**config.mk**
```make
export PLATFORM = ihp-sg13g2
export DESIGN_NAME = clk_period_meter
export DESIGN_NICKNAME = d
export VERILOG_FILES = /design/src/rtl/clk_meas_pkg.sv /design/src/rtl/sig_edge_sync.sv /design/src/rtl/clk_period_meter.sv
export SDC_FILE = /design/constraint.sdc
export NUM_CORES = 1
export LEC_CHECK = 0
export BUFFER_PORTS_ARGS = -buffer_cell sg13g2_buf_2
export CAP_MARGIN = 20
export CORE_ASPECT_RATIO = 1.5
export CORE_MARGIN = 20
export CORE_UTILIZATION = 60
export DETAILED_ROUTE_END_ITERATION = 10
export GPL_ROUTABILITY_DRIVEN = 0
export GPL_TIMING_DRIVEN = 0
export PLACE_DENSITY_LB_ADDON = 0.25
export SYNTH_ARGS = -nofsm -noshare
export SYNTH_HDL_FRONTEND = slang
export SYNTH_SLANG_ARGS = --single-unit
```
**constraint.sdc**
```tcl
create_clock -name clk_in -period 2.2 [get_ports clk_in]
set_input_delay 0.44 -clock clk_in [delete_from_list [all_inputs] [get_ports clk_in]]
set_output_delay 0.44 -clock clk_in [all_outputs]
set_load 0.05 [all_outputs]
```
**src/rtl/clk_meas_pkg.sv**
```systemverilog
// clk_meas_pkg: shared state type and default sizing for the clock period meter
package clk_meas_pkg;
  localparam int CNT_W_DEF = 16;
  localparam int LOCK_CNT_DEF = 4;
  typedef enum logic {IDLE, MEASURE} state_e;
endpackage

```
**src/rtl/sig_edge_sync.sv**
```systemverilog
// sig_edge_sync: 2-flop synchronizer plus edge register emitting rise (and, with CLK_PERIOD_METER_DUTY_EN, fall) pulses
module sig_edge_sync (
  input  logic clk_i,
  input  logic rst_i,
  input  logic sig_i,
  output logic rise_o
`ifdef CLK_PERIOD_METER_DUTY_EN
  ,
  output logic fall_o
`endif
);
  logic s1_q, s2_q, lvl_q, rise_q;
  // synchronize the level, keep the previous synchronized level, register the rising-edge pulse
  always_ff @(posedge clk_i) begin
    if (rst_i) begin
      s1_q <= 1'b0;
      s2_q <= 1'b0;
      lvl_q <= 1'b0;
      rise_q <= 1'b0;
    end else begin
      s1_q <= sig_i;
      s2_q <= s1_q;
      lvl_q <= s2_q;
      rise_q <= s2_q & ~lvl_q;
    end
  end
  assign rise_o = rise_q;
`ifdef CLK_PERIOD_METER_DUTY_EN
  logic fall_q;
  // falling-edge pulse, aligned with the rising-edge pulse
  always_ff @(posedge clk_i) begin
    if (rst_i) fall_q <= 1'b0;
    else fall_q <= ~s2_q & lvl_q;
  end
  assign fall_o = fall_q;
`endif
endmodule

```
**src/rtl/clk_period_meter.sv**
```systemverilog
// clk_period_meter: measures period, high time and lock of slow sig_in in clk_in cycles; CLK_PERIOD_METER_DUTY_EN enables high time
module clk_period_meter
  import clk_meas_pkg::*;
#(
  parameter int CNT_W = CNT_W_DEF,
  parameter int LOCK_CNT = LOCK_CNT_DEF
) (
  input  logic             clk_in,
  input  logic             rst,
  input  logic             sig_in,
  output logic [CNT_W-1:0] period,
  output logic [CNT_W-1:0] high_time,
  output logic             meas_valid,
  output logic             locked,
  output logic             overflow
);
  localparam logic [CNT_W-1:0] CNT_MAX = '1;
  localparam logic [3:0] LOCK_N = 4'(LOCK_CNT);
  state_e state_q, state_d;
  logic [CNT_W-1:0] cnt_q, cnt_d, period_q, period_d;
  logic [3:0] match_q, match_d;
  logic valid_q, valid_d, locked_q, locked_d, ovf_q, ovf_d, rise, meas;
`ifdef CLK_PERIOD_METER_DUTY_EN
  logic fall;
  sig_edge_sync u_sync (.clk_i(clk_in), .rst_i(rst), .sig_i(sig_in), .rise_o(rise), .fall_o(fall));
`else
  sig_edge_sync u_sync (.clk_i(clk_in), .rst_i(rst), .sig_i(sig_in), .rise_o(rise));
`endif
  assign meas = (state_q == MEASURE) && rise;
  // count between rising edges; an edge beats saturation, saturation without an edge aborts to IDLE
  always_comb begin
    state_d = state_q;
    cnt_d = cnt_q;
    period_d = period_q;
    valid_d = 1'b0;
    match_d = match_q;
    locked_d = locked_q;
    ovf_d = ovf_q;
    if (rise) begin
      state_d = MEASURE;
      cnt_d = CNT_W'(1);
    end else if (state_q == MEASURE && cnt_q == CNT_MAX) begin
      state_d = IDLE;
      cnt_d = '0;
      ovf_d = 1'b1;
      locked_d = 1'b0;
      match_d = '0;
    end else if (state_q == MEASURE) begin
      cnt_d = cnt_q + 1'b1;
    end
    if (meas) begin
      period_d = cnt_q;
      valid_d = 1'b1;
      match_d = (cnt_q == period_q) ? ((match_q == LOCK_N) ? LOCK_N : match_q + 4'd1) : 4'd1;
      locked_d = (match_d == LOCK_N);
      ovf_d = 1'b0;
    end
  end
  // state, counter and result registers
  always_ff @(posedge clk_in) begin
    if (rst) begin
      state_q <= IDLE;
      cnt_q <= '0;
      period_q <= '0;
      valid_q <= 1'b0;
      match_q <= '0;
      locked_q <= 1'b0;
      ovf_q <= 1'b0;
    end else begin
      state_q <= state_d;
      cnt_q <= cnt_d;
      period_q <= period_d;
      valid_q <= valid_d;
      match_q <= match_d;
      locked_q <= locked_d;
      ovf_q <= ovf_d;
    end
  end
`ifdef CLK_PERIOD_METER_DUTY_EN
  logic [CNT_W-1:0] hi_q, hi_d, high_q, high_d;
  logic fell_q, fell_d;
  // latch the count at the falling edge; a period without one reports its full length
  always_comb begin
    hi_d = (state_q == MEASURE && fall && !rise) ? cnt_q : hi_q;
    fell_d = (state_q == MEASURE && !rise) ? (fell_q | fall) : 1'b0;
    high_d = meas ? (fell_q ? hi_q : cnt_q) : high_q;
  end
  // high-time registers
  always_ff @(posedge clk_in) begin
    if (rst) begin
      hi_q <= '0;
      high_q <= '0;
      fell_q <= 1'b0;
    end else begin
      hi_q <= hi_d;
      high_q <= high_d;
      fell_q <= fell_d;
    end
  end
  assign high_time = high_q;
`else
  assign high_time = '0;
`endif
  assign period = period_q;
  assign meas_valid = valid_q;
  assign locked = locked_q;
  assign overflow = ovf_q;
endmodule

```
Word level (Yosys, flattened, before mapping):

Cells that the tools add are included.

* register bits after elaboration: 44
* input bits: 3
* output and inout bits: 35
* word-level logic and storage cells: 44

* add/subtract/negate cells: 2
* equal/unequal tests: 5
* multiplexer cells: 13
* bitwise gates (word level): 3
* reductions and logical operators: 9

Operators by type and width (number)
* 4-bit two-way mux: 5
* 16-bit by 1-bit adder with 16-bit output, second input constant: 1
* 16-bit equality test: 1
* 16-bit equality test, second input constant: 1
* 4-bit by 3-bit equality test with 1-bit output, second input constant: 2
* 1-bit two-way mux: 8
* 4-bit by 1-bit adder with 4-bit output, second input constant: 1
* 2-bit AND reduction: 2
* 2-bit nonzero test: 2
* 3-bit nonzero test: 1
* 3-bit OR reduction: 1
* 1-bit logical AND: 2
* 2-bit inequality test, second input constant: 1
* 1-bit NOT: 2
* 2-bit OR reduction: 1
* 1-bit bitwise AND: 1

Depth between registers and ports, before layout:

Gate-level depths: netlist of the first run.

* depth after elaboration: 5
* mapped depth: 7
* mapped depth without buffers: 5

Modules after synthesis:

From an unflattened synthesis of the first run, not the netlist that was laid out.

* cell total of the unflattened synthesis: 238
* area, all modules: 4060.6 um2

Modules (own cells, without submodules)
* clk_period_meter: times used 1, cells an instance 229, area each 3817.5 um2, seq. area each 1959.6 um2
* sig_edge_sync: times used 1, cells an instance 9, area each 243.1 um2, seq. area each 196.0 um2

Least setup slack after synthesis of the first run:

Ideal clock, no wire load.

* path type: reg2reg
* from: register period_q[15], in the netlist period[15]
* to: register locked_q, in the netlist locked
* library setup time: 0.128 ns
* data arrival time: 1.079 ns
* data required time: 2.072 ns
* setup slack: 0.993 ns
* stages on the path, launching flop included: 6
* buffers on the path: 0
* period minus slack after synthesis: 1.207 ns
* cell sequence: dfrbpq_1 xnor2_1 nand4_1 nor4_1 nand2_1 o21ai_1

* longest elaborated chain between the ends: 4

RTL lines
* start, declared: line clk_period_meter.sv:20 `logic [CNT_W-1:0] cnt_q, cnt_d, period_q, period_d;`
* start signal, assigned: line clk_period_meter.sv:72 `period_q <= period_d;`
* 16-bit equality test: line clk_period_meter.sv:54 `match_d = (cnt_q == period_q) ? ((match_q == LOCK_N) ? LOCK_N : match_q + 4'd1) : 4'd1;`
* 4-bit two-way mux: line clk_period_meter.sv:54
* 4-bit by 3-bit equality test with 1-bit output: line clk_period_meter.sv:55 `locked_d = (match_d == LOCK_N);`
* 1-bit two-way mux: line clk_period_meter.sv:51 `if (meas) begin`
* end signal, assigned: line clk_period_meter.sv:75 `locked_q <= locked_d;`
* end, declared: line clk_period_meter.sv:22 `logic valid_q, valid_d, locked_q, locked_d, ovf_q, ovf_d, rise, meas;`

Every way passes these cells.
A chain may end at the register's enable or synchronous reset.

Worst setup path after layout of the first run:

* from: register state_q
* to: register cnt_q[6]

* longest elaborated chain between the ends: 2

RTL lines
* start, declared: line clk_period_meter.sv:19 `state_e state_q, state_d;`
* start signal, assigned: line clk_period_meter.sv:70 `state_q <= state_d;`
* 1-bit logical AND: line clk_period_meter.sv:42 `end else if (state_q == MEASURE && cnt_q == CNT_MAX) begin`
* 3-bit OR reduction (no source line)
* end signal, assigned: line clk_period_meter.sv:71 `cnt_q <= cnt_d;`
* end, declared: line clk_period_meter.sv:20

Parallel ways exist; a longest one is shown, timed or not.

==> run metrics, run 1 <==
status=finished clean; Final Max Tran Viols=0; Yosys reg bits=44; Final ANT Viol Nets=0; fin nets=336; Clk pin slew, worst setup/hold paths=0.04 ns; largest net degree at the start of global routing=9; startpoint type of the worst setup path=flop; width of the chip=106 µm; # diodes=0; Mapped Avg Cell Area=16.9 µm²; Hold Crit Class=flop to flop; Root Buffer=buf_4; cell area after layout=4790 µm²; Req. time, crit path=2.31 ns; most frequent cells in the layout=46 x nand2_1, 44 x dfrbpq_1, 44 x tiehi; CP Capture Type=flop; Initial Utilization=63.5%; Slew HR=83.6%; initial antenna violation count=0; Syn Std Cell Area=3970 µm²; Crit Path Max Fanout=8; Synth area leader=dfrbpq_1; Critical Path Start=state_q; vias in the first global route=1,717; Setup CP Type=flop to flop; RSZ-0062 raised after global routing=no; first-pass GRT wire length=10.5 mm; IR drop worst, VDD=2.56 mV; Synth Warn #=1; I/O pin cnt=38; Tot GR Track Use=6.58%; Least-Margin Pin Slew=0.410 ns; grt total ovfl=0; Clock Latency Late Sink=0.23 ns; fin crit share=79.1%; H-Tree Depth=3; Rows=25; main area contributors after synthesis=dfrbpq_1 54%, nand2_1 8.4%, xnor2_1 7.3%; Non-Filler Instances=335; Via Count=1,657; CTS tree=done; hold_sp=u_sync.lvl_q; Total Wirelength=6.51 mm; Lkg Pwr=111 nW; final clock skew=0.00402 ns; Final Hold Fails=0; drt first-iter violations=96; post-synth top area share=54.2%; setup TNS=0 ns; Final Core Density=76.6%; max-fanout violation count=0; reg-to-reg critical path startpoint=state_q; Die Height=140 µm; Core ar.=6260 µm²; WP data arrival=1.85 ns; Distinct cells, synth=25; dpl ws=0.482 ns; num tapcells=0; total chip power=1.48 mW; post-DP HPWL=5.21 mm; PwrDens=308 nW/µm²; Die Area=14,900 µm²; Highest Clock Rate=575 MHz; Final WS setup=0.460 ns; Clock Tree Buf Depth=2; area grow syn2layout=20.6%; vias per cell=4.95; Resized Gates After CTS=0; Setup Fix Bufs, Post-CTS=0; WHS=0.230 ns; cts hold-fix bufs=0; Num Clock Sinks=44; DRC viols=0; minimum clock period=1.74 ns; Placement Cell Area=4640 µm²; Syn Inst Count=235; Routed wire per std cell=19.4 µm; register area share after synthesis=54.2%; placed insts=322; # setup viols final=0; CTS buffer count=9; maxcap violations=0; layout cell share with drive strength beyond 1=10.1%; First-pass DRT Iterations=4; quantity of I/O buffers inserted on ports=20; most common cell after layout, fill and taps aside=nand2_1; Filler Cell Count=287
==> worst paths after layout <==
| kind | to | slack, ns | depth (start not counted) |
|---|---|---|---|
| max | cnt_q[6] | 0.46 | 10 |
| min reg2reg | u_sync.rise_o | 0.23 | 1 |
| min | u_sync.rise_o | 0.23 | 1 |
| max reg2reg | cnt_q[6] | 0.46 | 10 |
==> Yosys cell counts <==
master / instances
nand2b_1: 1
buf_1: 22
o21ai_1: 6
and2_1: 3
nor2_1: 19
nor3_2: 1
and4_1: 3
dfrbpq_1: 44
nor3_1: 1
xor2_1: 12
xnor2_1: 20
and3_1: 2
buf_8: 2
a21oi_1: 20
tiehi: 1
nand2_1: 46
nor2b_1: 5
nor4_1: 1
nand2_2: 2
nand4_1: 9
a221oi_1: 1
or2_1: 2
tielo: 1
inv_1: 4
nand3_1: 7
==> metal layers <==
metal / part of all wire [%] / routed length (µm) / GRT usage, % / vias up
Metal1: - / - / - / 933
Metal2: 58 / 3750 / 17.2 / 708
Metal3: 41 / 2670 / 9.92 / 16
Metal4: 1.4 / 91 / 0 / 0
Metal5: 0 / 0 / 0 / -
==> layout make-up <==
| cell class | instances | area [µm²] | area share (%) |
|---|---|---|---|
| plain buffers | 24 | 207 | 4.31 |
| tie cells | 60 | 435 | 9.08 |
| repair buffers | 29 | 247 | 5.15 |
| inverters | 4 | 21.8 | 0.454 |
| clock inverters | 4 | 21.8 | 0.454 |
| clock buffers | 9 | 131 | 2.73 |
| flip-flops and latches | 44 | 2160 | 45.0 |
| multi-input cells | 161 | 1570 | 32.9 |
==> sequential cells by signal, indices dropped and copies added, names as in the netlist <==
register	count
u_sync.s1_q	1
cnt_q	16
overflow	1
meas_valid	1
u_sync.lvl_q	1
state_q	1
locked	1
u_sync.rise_o	1
period	16
u_sync.s2_q	1
match_q	4
==> power breakdown <==
part           switching [mW]  total [mW]  internal, mW
clock network           0.170       0.326         0.156
registers             0.00250        1.09          1.08
logic                  0.0518      0.0656        0.0138
==> critical path: stages, from the launching register on <==
cell and delay (ns):
dfrbpq_1 0.19, buf_8 0.07, buf_1 0.14, nand4_1 0.18
nor3_2 0.20, buf_1 0.23, nand2_2 0.12, nand2_2 0.11
buf_8 0.10, buf_1 0.18, nor2_1 0.08
==> kinds of logic after synthesis <==
| logic type | share of synthesized area, % |
|---|---|
| other | 0.365 |
| AO/OA/AOI/OAI | 6.30 |
| XOR/XNOR | 11.7 |
| AND/OR/NAND/NOR | 21.6 |
| flip-flops | 54.2 |
| buffers and inverters | 5.75 |
Note: power is estimated with default switching activity, not from simulation.
==> run 2: changes to the inputs <==
--- a/config.mk
+++ b/config.mk
@@ -5,11 +5,12 @@
 export SDC_FILE = /design/constraint.sdc
 export NUM_CORES = 1
 export LEC_CHECK = 0
+export ABC_AREA = 1
 export BUFFER_PORTS_ARGS = -buffer_cell sg13g2_buf_2
 export CAP_MARGIN = 20
 export CORE_ASPECT_RATIO = 1.5
 export CORE_MARGIN = 20
-export CORE_UTILIZATION = 60
+export CORE_UTILIZATION = 56
 export DETAILED_ROUTE_END_ITERATION = 10
 export GPL_ROUTABILITY_DRIVEN = 0
 export GPL_TIMING_DRIVEN = 0
==> constraint.sdc (replaced) <==
create_clock -name clk_in -period 1.8 [get_ports clk_in]
set_input_delay 0.36 -clock clk_in [delete_from_list [all_inputs] [get_ports clk_in]]
set_output_delay 0.36 -clock clk_in [all_outputs]
set_load 0.05 [all_outputs]
==> run 2 against run 1 <==
Net effect: worst setup slack worse by 0.037 ns; first-iteration DRC count increased by 22%; core utilization fell by 5.1 points; combinational power grew 22%; global-route usage decreased by 0.15 points; clock-buffer cell count is the same; largest power group unchanged.
==> run metrics, run 2 <==
Core ar.=6750 µm² (+7.8%); Final Hold Fails=0 (unchanged); WP data arrival=1.46 ns (-0.39 ns); most frequent cells in the layout=44 x dfrbpq_1, 44 x tiehi, 40 x nand2_1; Highest Clock Rate=727 MHz (+26%); WHS=0.240 ns (+0.0104 ns); Synth Flop Type=dfrbpq_1; CP Capture Type=flop; H-Tree Depth=3 (unchanged); Mapped Avg Cell Area=15.0 µm² (-11%); startpoint type of the worst setup path=flop; Via Count=1,774 (+7.1%); largest net degree at the start of global routing=9 (unchanged); initial antenna violation count=0 (unchanged); Hold Crit Class=flop to flop; Reg area=2160 µm² (unchanged); I/O pin cnt=38 (unchanged); Resized Gates After CTS=0 (unchanged); Req. time, crit path=1.88 ns (-0.43 ns); fin crit share=76.5% (-2.6 points); Setup Fix Bufs, Post-CTS=0 (unchanged); combinational power share=4.4% (about the same); Int Power=1.53 mW (+22%); Syn Inst Count=268 (+14%); Critical Path Most Common Cell=nor3_1; area grow syn2layout=19.9%; IR drop worst, VDD=3.70 mV (+44%); quantity of I/O buffers inserted on ports=21 (+5.0%); max-fanout violation count=0 (unchanged); First-pass DRT Iterations=4 (unchanged); Clock Power Share=22.3% (+0.3 points); routed length on Metal2=3.94 mm (+5.1%); width of the chip=109 µm (+2.6%); # setup viols final=0 (unchanged); Crit Path Max Fanout=8 (unchanged); setup TNS=0 ns (unchanged); Die Area=15,700 µm² (+5.6%); Synth top cells by count=44 x dfrbpq_1, 40 x nand2_1, 35 x inv_1; Lkg Pwr=140 nW (+26%); post-synth top area share=53.6% (-0.66 points); Least-Margin Pin Slew=0.297 ns (-0.113 ns); layout cell share with drive strength beyond 1=11.8% (+1.6 points); vias in the first global route=1,778 (+3.6%); Final ANT Viol Nets=0 (unchanged); Tot GR Track Use=6.43% (-0.15 points); Filler Cell Count=324 (+13%); num tapcells=0 (unchanged); maxcap violations=0 (unchanged); main area contributors after synthesis=dfrbpq_1 54%, nand2_1 7.2%, nor2_1 6.0%; Slew HR=88.1% (+4.5 points); # diodes=0 (unchanged); grt total ovfl=0 (unchanged); placed insts=352 (+9.3%); Metal3 WL post-DR=2.43 mm (-9.0%); Non-Filler Instances=365 (+9.0%); vias per cell=4.86 (-1.7%); minimum clock period=1.38 ns (-0.363 ns); DR WL Metal4=312 µm (+240%); worst-path cell chain=inv_1 > nor4_1 > nand2_1 > nor2_1 > nor3_1 > inv_2 > buf_4 > buf_1 > nor3_1; Syn Std Cell Area=4020 µm² (+1.2%); most frequent cell after synthesis=dfrbpq_1; Clk pin slew, worst setup/hold paths=0.04 ns (about the same); Initial Utilization=59.6% (-3.8 points); CP max-delay cell=nor3_1; Synth Warn #=1 (unchanged); sw frac=15.5% (+0.35 points); Routed wire per std cell=18.3 µm (-5.8%); Yosys reg bits=44 (unchanged); Final Max Tran Viols=0 (unchanged); post-DP HPWL=5.40 mm (+3.6%); fin nets=366 (+8.9%); Synth area leader=dfrbpq_1; drt first-iter violations=117 (+22%); Clock Tree Buf Depth=2 (unchanged); final clock skew=0.00503 ns (+0.00101 ns); Rows=26 (+4.0%); Root Buffer=buf_4; Distinct cells, synth=28 (+12%); Reg power frac=73.3% (-0.2 points); Switch Pwr=0.281 mW (+25%); CTS tree=done; slowest stage delay, CP=0.25 ns (+0.02 ns); DRC viols=0 (unchanged); CTS buffer count=9 (unchanged); Num Clock Sinks=44 (unchanged); PwrDens=376 nW/µm² (+22%); RSZ-0062 raised after global routing=no; Total Wirelength=6.68 mm (+2.6%); status=finished clean; Die Height=144 µm (+3.0%); register area share after synthesis=53.6% (-0.66 points); Clock Latency Late Sink=0.23 ns (about the same); Setup CP Type=flop to flop; cts hold-fix bufs=0 (unchanged); area of the multi-input gates=1500 µm² (-4.7%); first-pass GRT wire length=10.8 mm (+2.7%)
-- run 2: cell count changes in the layout (fill, tap and decap cells not counted), moves of 9 or more --
| cell | before | now |
|---|---|---|
| inv_1 | 8 | 39 |
| a21oi_1 | 20 | 11 |
| nor2_1 | 19 | 33 |
| xor2_1 | 12 | 1 |
| o21ai_1 | 6 | 19 |
| nor3_1 | 1 | 14 |
-- run 2: final cells by class --
type | count | area share, %
inverters | 36 | 4.10
plain buffers | 20 | 3.20
flip-flops and latches | 44 | 44.7
clock buffers | 9 | 2.71
multi-input cells | 166 | 31.1
repair buffers | 26 | 4.70
clock inverters | 4 | 0.451
tie cells | 60 | 9.03
-- run 2: cells by family (layout without fill, tap and decap cells) --
kind of cell / after synthesis / count (layout) / synth area share (%)
AOI/OAI and AO/OA: 31 / 31 / 7.08
xor gates and xnor gates: 16 / 16 / 5.77
buffers and inverters: 56 / 95 / 8.75
DFF: 44 / 44 / 53.6
other: 2 / 60 / 0.361
and+or+nand+nor: 119 / 119 / 24.4
-- run 2: path summary, 6_finish.rpt --
check / from / endpoint / slack [ns] / depth (start not counted)
worst min register to register: u_sync.lvl_q / u_sync.rise_o / 0.24 / 1
worst max-delay path: state_q / cnt_q[3] / 0.42 / 9
worst min-delay path: u_sync.lvl_q / u_sync.rise_o / 0.24 / 1
worst max register to register: state_q / cnt_q[3] / 0.42 / 9
-- run 2: power groups by stage --
stage / Combinational (mW) / Clock, mW / Sequential, mW
floorplan: 0.0658 / 0 / 1.35
global placement: 0.0734 / 0 / 1.35
detailed placement: 0.0756 / 0 / 1.35
CTS: 0.0760 / 0.414 / 1.33
global route: 0.0890 / 0.443 / 1.33
finish: 0.0802 / 0.403 / 1.33
-- run 2: layer usage --
| layer | vias up | GRT usage (%) | share of wire [%] |
|---|---|---|---|
| Metal5 | - | 0 | 0 |
| Metal4 | 0 | 0 | 4.7 |
| Metal2 | 741 | 19.6 | 59 |
| Metal1 | 987 | - | - |
| Metal3 | 46 | 8.00 | 36 |
-- run 2: critical path: cells and delay by family (launching register included) --
family,cells,cell delay [ns]
flops,1,0.24
buf+inv,4,0.45
simple gates,5,0.55
-- run 2: stage by stage --
| stage | area (µm²) | total power, mW | util [%] | worst slack, ns |
|---|---|---|---|---|
| floorplan | 4440 | 1.41 | - | 0.684 |
| global placement | 4630 | 1.42 | 68.7 | 0.556 |
| detailed placement | 4670 | 1.42 | 69.2 | 0.451 |
| CTS | 4820 | 1.82 | 71.5 | 0.432 |
| global route | 4820 | 1.86 | 71.5 | 0.246 |
| finish | 4820 | 1.81 | 71.5 | 0.424 |
==> run 3: changes to the inputs <==
--- a/config.mk
+++ b/config.mk
@@ -10,7 +10,7 @@
 export CAP_MARGIN = 20
 export CORE_ASPECT_RATIO = 1.5
 export CORE_MARGIN = 20
-export CORE_UTILIZATION = 56
+export CORE_UTILIZATION = 51
 export DETAILED_ROUTE_END_ITERATION = 10
 export GPL_ROUTABILITY_DRIVEN = 0
 export GPL_TIMING_DRIVEN = 0
==> constraint.sdc (replaced) <==
create_clock -name clk_in -period 1.15 [get_ports clk_in]
set_input_delay 0.23 -clock clk_in [delete_from_list [all_inputs] [get_ports clk_in]]
set_output_delay 0.23 -clock clk_in [all_outputs]
set_load 0.05 [all_outputs]
==> run 3 against run 2 <==
Net effect: combinational power grew 71%; clock-buffer cell count is the same; routed wire length grew 3.2%; final area grew 5.2%; worst setup slack lost 0.40 ns; first-iteration DRC count shrank 34%; final cell count grew 5.5%; sequential power grew 56%; critical path type unchanged.
==> run metrics, run 3 (same netlist as run 2, synthesis figures left out) <==
IR drop worst, VDD=8.60 mV (+130%); routed length on Metal2=4.11 mm (+4.3%); Highest Clock Rate=884 MHz (+22%); vias per cell=4.77 (-1.9%); Die Area=16,700 µm² (+6.6%); Lkg Pwr=180 nW (+29%); Num Clock Sinks=44 (unchanged); Root Buffer=buf_4; Rows=28 (+7.7%); Setup CP Type=flop to flop; Crit Path Max Fanout=5 (-3); status=finished clean; Clock Tree Buf Depth=2 (unchanged); cts hold-fix bufs=0 (unchanged); CTS tree=done; I/O pin cnt=38 (unchanged); Least-Margin Pin Slew=0.178 ns (-0.119 ns); Reg power frac=73.1% (-0.2 points); Switch Pwr=0.442 mW (+57%); most frequent cells in the layout=44 x tiehi, 38 x buf_1, 36 x inv_1; Routed wire per std cell=17.9 µm (-2.2%); final clock skew=0.00328 ns (-0.00175 ns); R2R Setup Slk=0.02 ns (-0.40 ns); Total Wirelength=6.89 mm (+3.2%); Metal3 WL post-DR=2.50 mm (+2.9%); Slew HR=92.9% (+4.8 points); Tot GR Track Use=5.89% (-0.55 points); fin nets=386 (+5.5%); slowest stage delay, CP=0.21 ns (-0.04 ns); combinational power share=4.8% (+0.4 points); Clock Latency Late Sink=0.23 ns (about the same); quantity of I/O buffers inserted on ports=21 (unchanged); max-fanout violation count=0 (unchanged); Final Hold Fails=0 (unchanged); area grow syn2layout=26.2%; dpl ws=-0.229 ns (-0.680 ns); RSZ-0062 raised after global routing=yes; maxcap violations=0 (unchanged); initial antenna violation count=0 (unchanged); Clock Power Share=22.1% (-0.2 points); Critical Path Most Common Cell=nor2_2; vias in the first global route=1,722 (-3.1%); Hold Crit Class=input port to flop; H-Tree Depth=3 (unchanged); Final WS setup=0.0188 ns (-0.405 ns); CP max-delay cell=dfrbpq_2; drt first-iter violations=77 (-34%); Final Max Tran Viols=0 (unchanged); Req. time, crit path=1.25 ns (-0.63 ns); DRC viols=0 (unchanged); Int Power=2.41 mW (+57%); grt total ovfl=0 (unchanged); Die Height=149 µm (+3.5%); most common cell after layout, fill and taps aside=tiehi; minimum clock period=1.13 ns (-0.245 ns); hold_sp=sig_in; CTS buffer count=9 (unchanged); width of the chip=113 µm (+3.0%); layout cell share with drive strength beyond 1=20.3% (+8.5 points); RR Endpoint=cnt_q[9]; Hold Path Depth=2 (+1); # diodes=0 (unchanged); startpoint type of the worst setup path=flop; num tapcells=0 (unchanged); worst-path cell chain=nand3_1 > nor2_2 > nand2b_2 > nor2_2 > nand2_2 > nor2b_2 > and2_2 > nor2_2 > nor3_2; Hold Path Sink=u_sync.s1_q; DR WL Metal4=282 µm (-9.6%); post-DP HPWL=5.19 mm (-3.8%); FF-to-FF path depth=9 (unchanged); fin crit share=98.4% (+22 points); first-pass GRT wire length=10.5 mm (-2.7%); reg-to-reg critical path startpoint=cnt_q[0]; Via Count=1,835 (+3.4%); Initial Utilization=52.8% (-6.8 points); largest net degree at the start of global routing=9 (unchanged); WHS=0.155 ns (-0.0849 ns); # setup viols final=0 (unchanged); PwrDens=561 nW/µm² (+49%); sw frac=15.5% (about the same); Clk pin slew, worst setup/hold paths=0.04 ns (about the same); CP Capture Type=flop; WP data arrival=1.23 ns (-0.23 ns); First-pass DRT Iterations=4 (unchanged); Final ANT Viol Nets=0 (unchanged); Core ar.=7620 µm² (+13%)
run 3: worst max path at each step:
stage / to / slack [ns] / from / cells after the start
final: cnt_q[9] / 0.02 / cnt_q[0] / 9
after global placement: period[13] / -0.03 / state_q / 4
after global routing: cnt_q[9] / -0.06 / cnt_q[0] / 9
after CTS: locked / 0.006 / cnt_q[11] / 9
after floorplan: locked / 0.03 / period[3] / 9
after detailed placement: period[11] / -0.23 / state_q / 6
run 3: worst max-delay path, delay by kind of cell, from the launching register on:
kind,cells,cell delay (ns)
flip-flops,1,0.21
AND/OR/NAND/NOR,9,0.78
run 3: cell type report:
cell class,count,area (µm²)
fill,397,2550
tie,60,435
multi-input combinational,166,1560
sequential,44,2180
clock inverter,4,21.8
clock buffer,9,131
buffer,20,154
inverter,36,203
timing repair buffer,46,386
run 3: power groups by stage:
stage	Clock, mW	Combinational [mW]	Sequential (mW)
floorplan	0	0.103	2.11
global placement	0	0.116	2.11
detailed placement	0	0.119	2.11
CTS	0.659	0.122	2.08
global route	0.711	0.151	2.08
finish	0.630	0.137	2.08
run 3: per-layer routing:
| layer | global-route usage, % | vias to the layer above | share of wire, % |
|---|---|---|---|
| Metal2 | 17.4 | 763 | 60 |
| Metal3 | 7.48 | 45 | 36 |
| Metal5 | 0 | - | 0 |
| Metal4 | 0 | 0 | 4.1 |
| Metal1 | - | 1027 | - |
run 3: stage by stage:
step	utilization [%]	TNS, ns	total power [mW]	cells	area (µm²)
after floorplan	-	0	2.21	326	4440
after global placement	60.8	-0.186	2.22	347	4630
after detailed placement	61.3	-2.98	2.23	352	4670
after CTS	64.1	0	2.86	368	4880
after global routing	66.6	-0.159	2.94	385	5070
final	66.6	0	2.85	385	5070
run 3: what timing repair did:
item                       CTS  global route
pin swaps                    3            15
cloned                       0             0
setup buffers                3            17
gates resized for setup     11            24
setup endpoints to repair   22            23
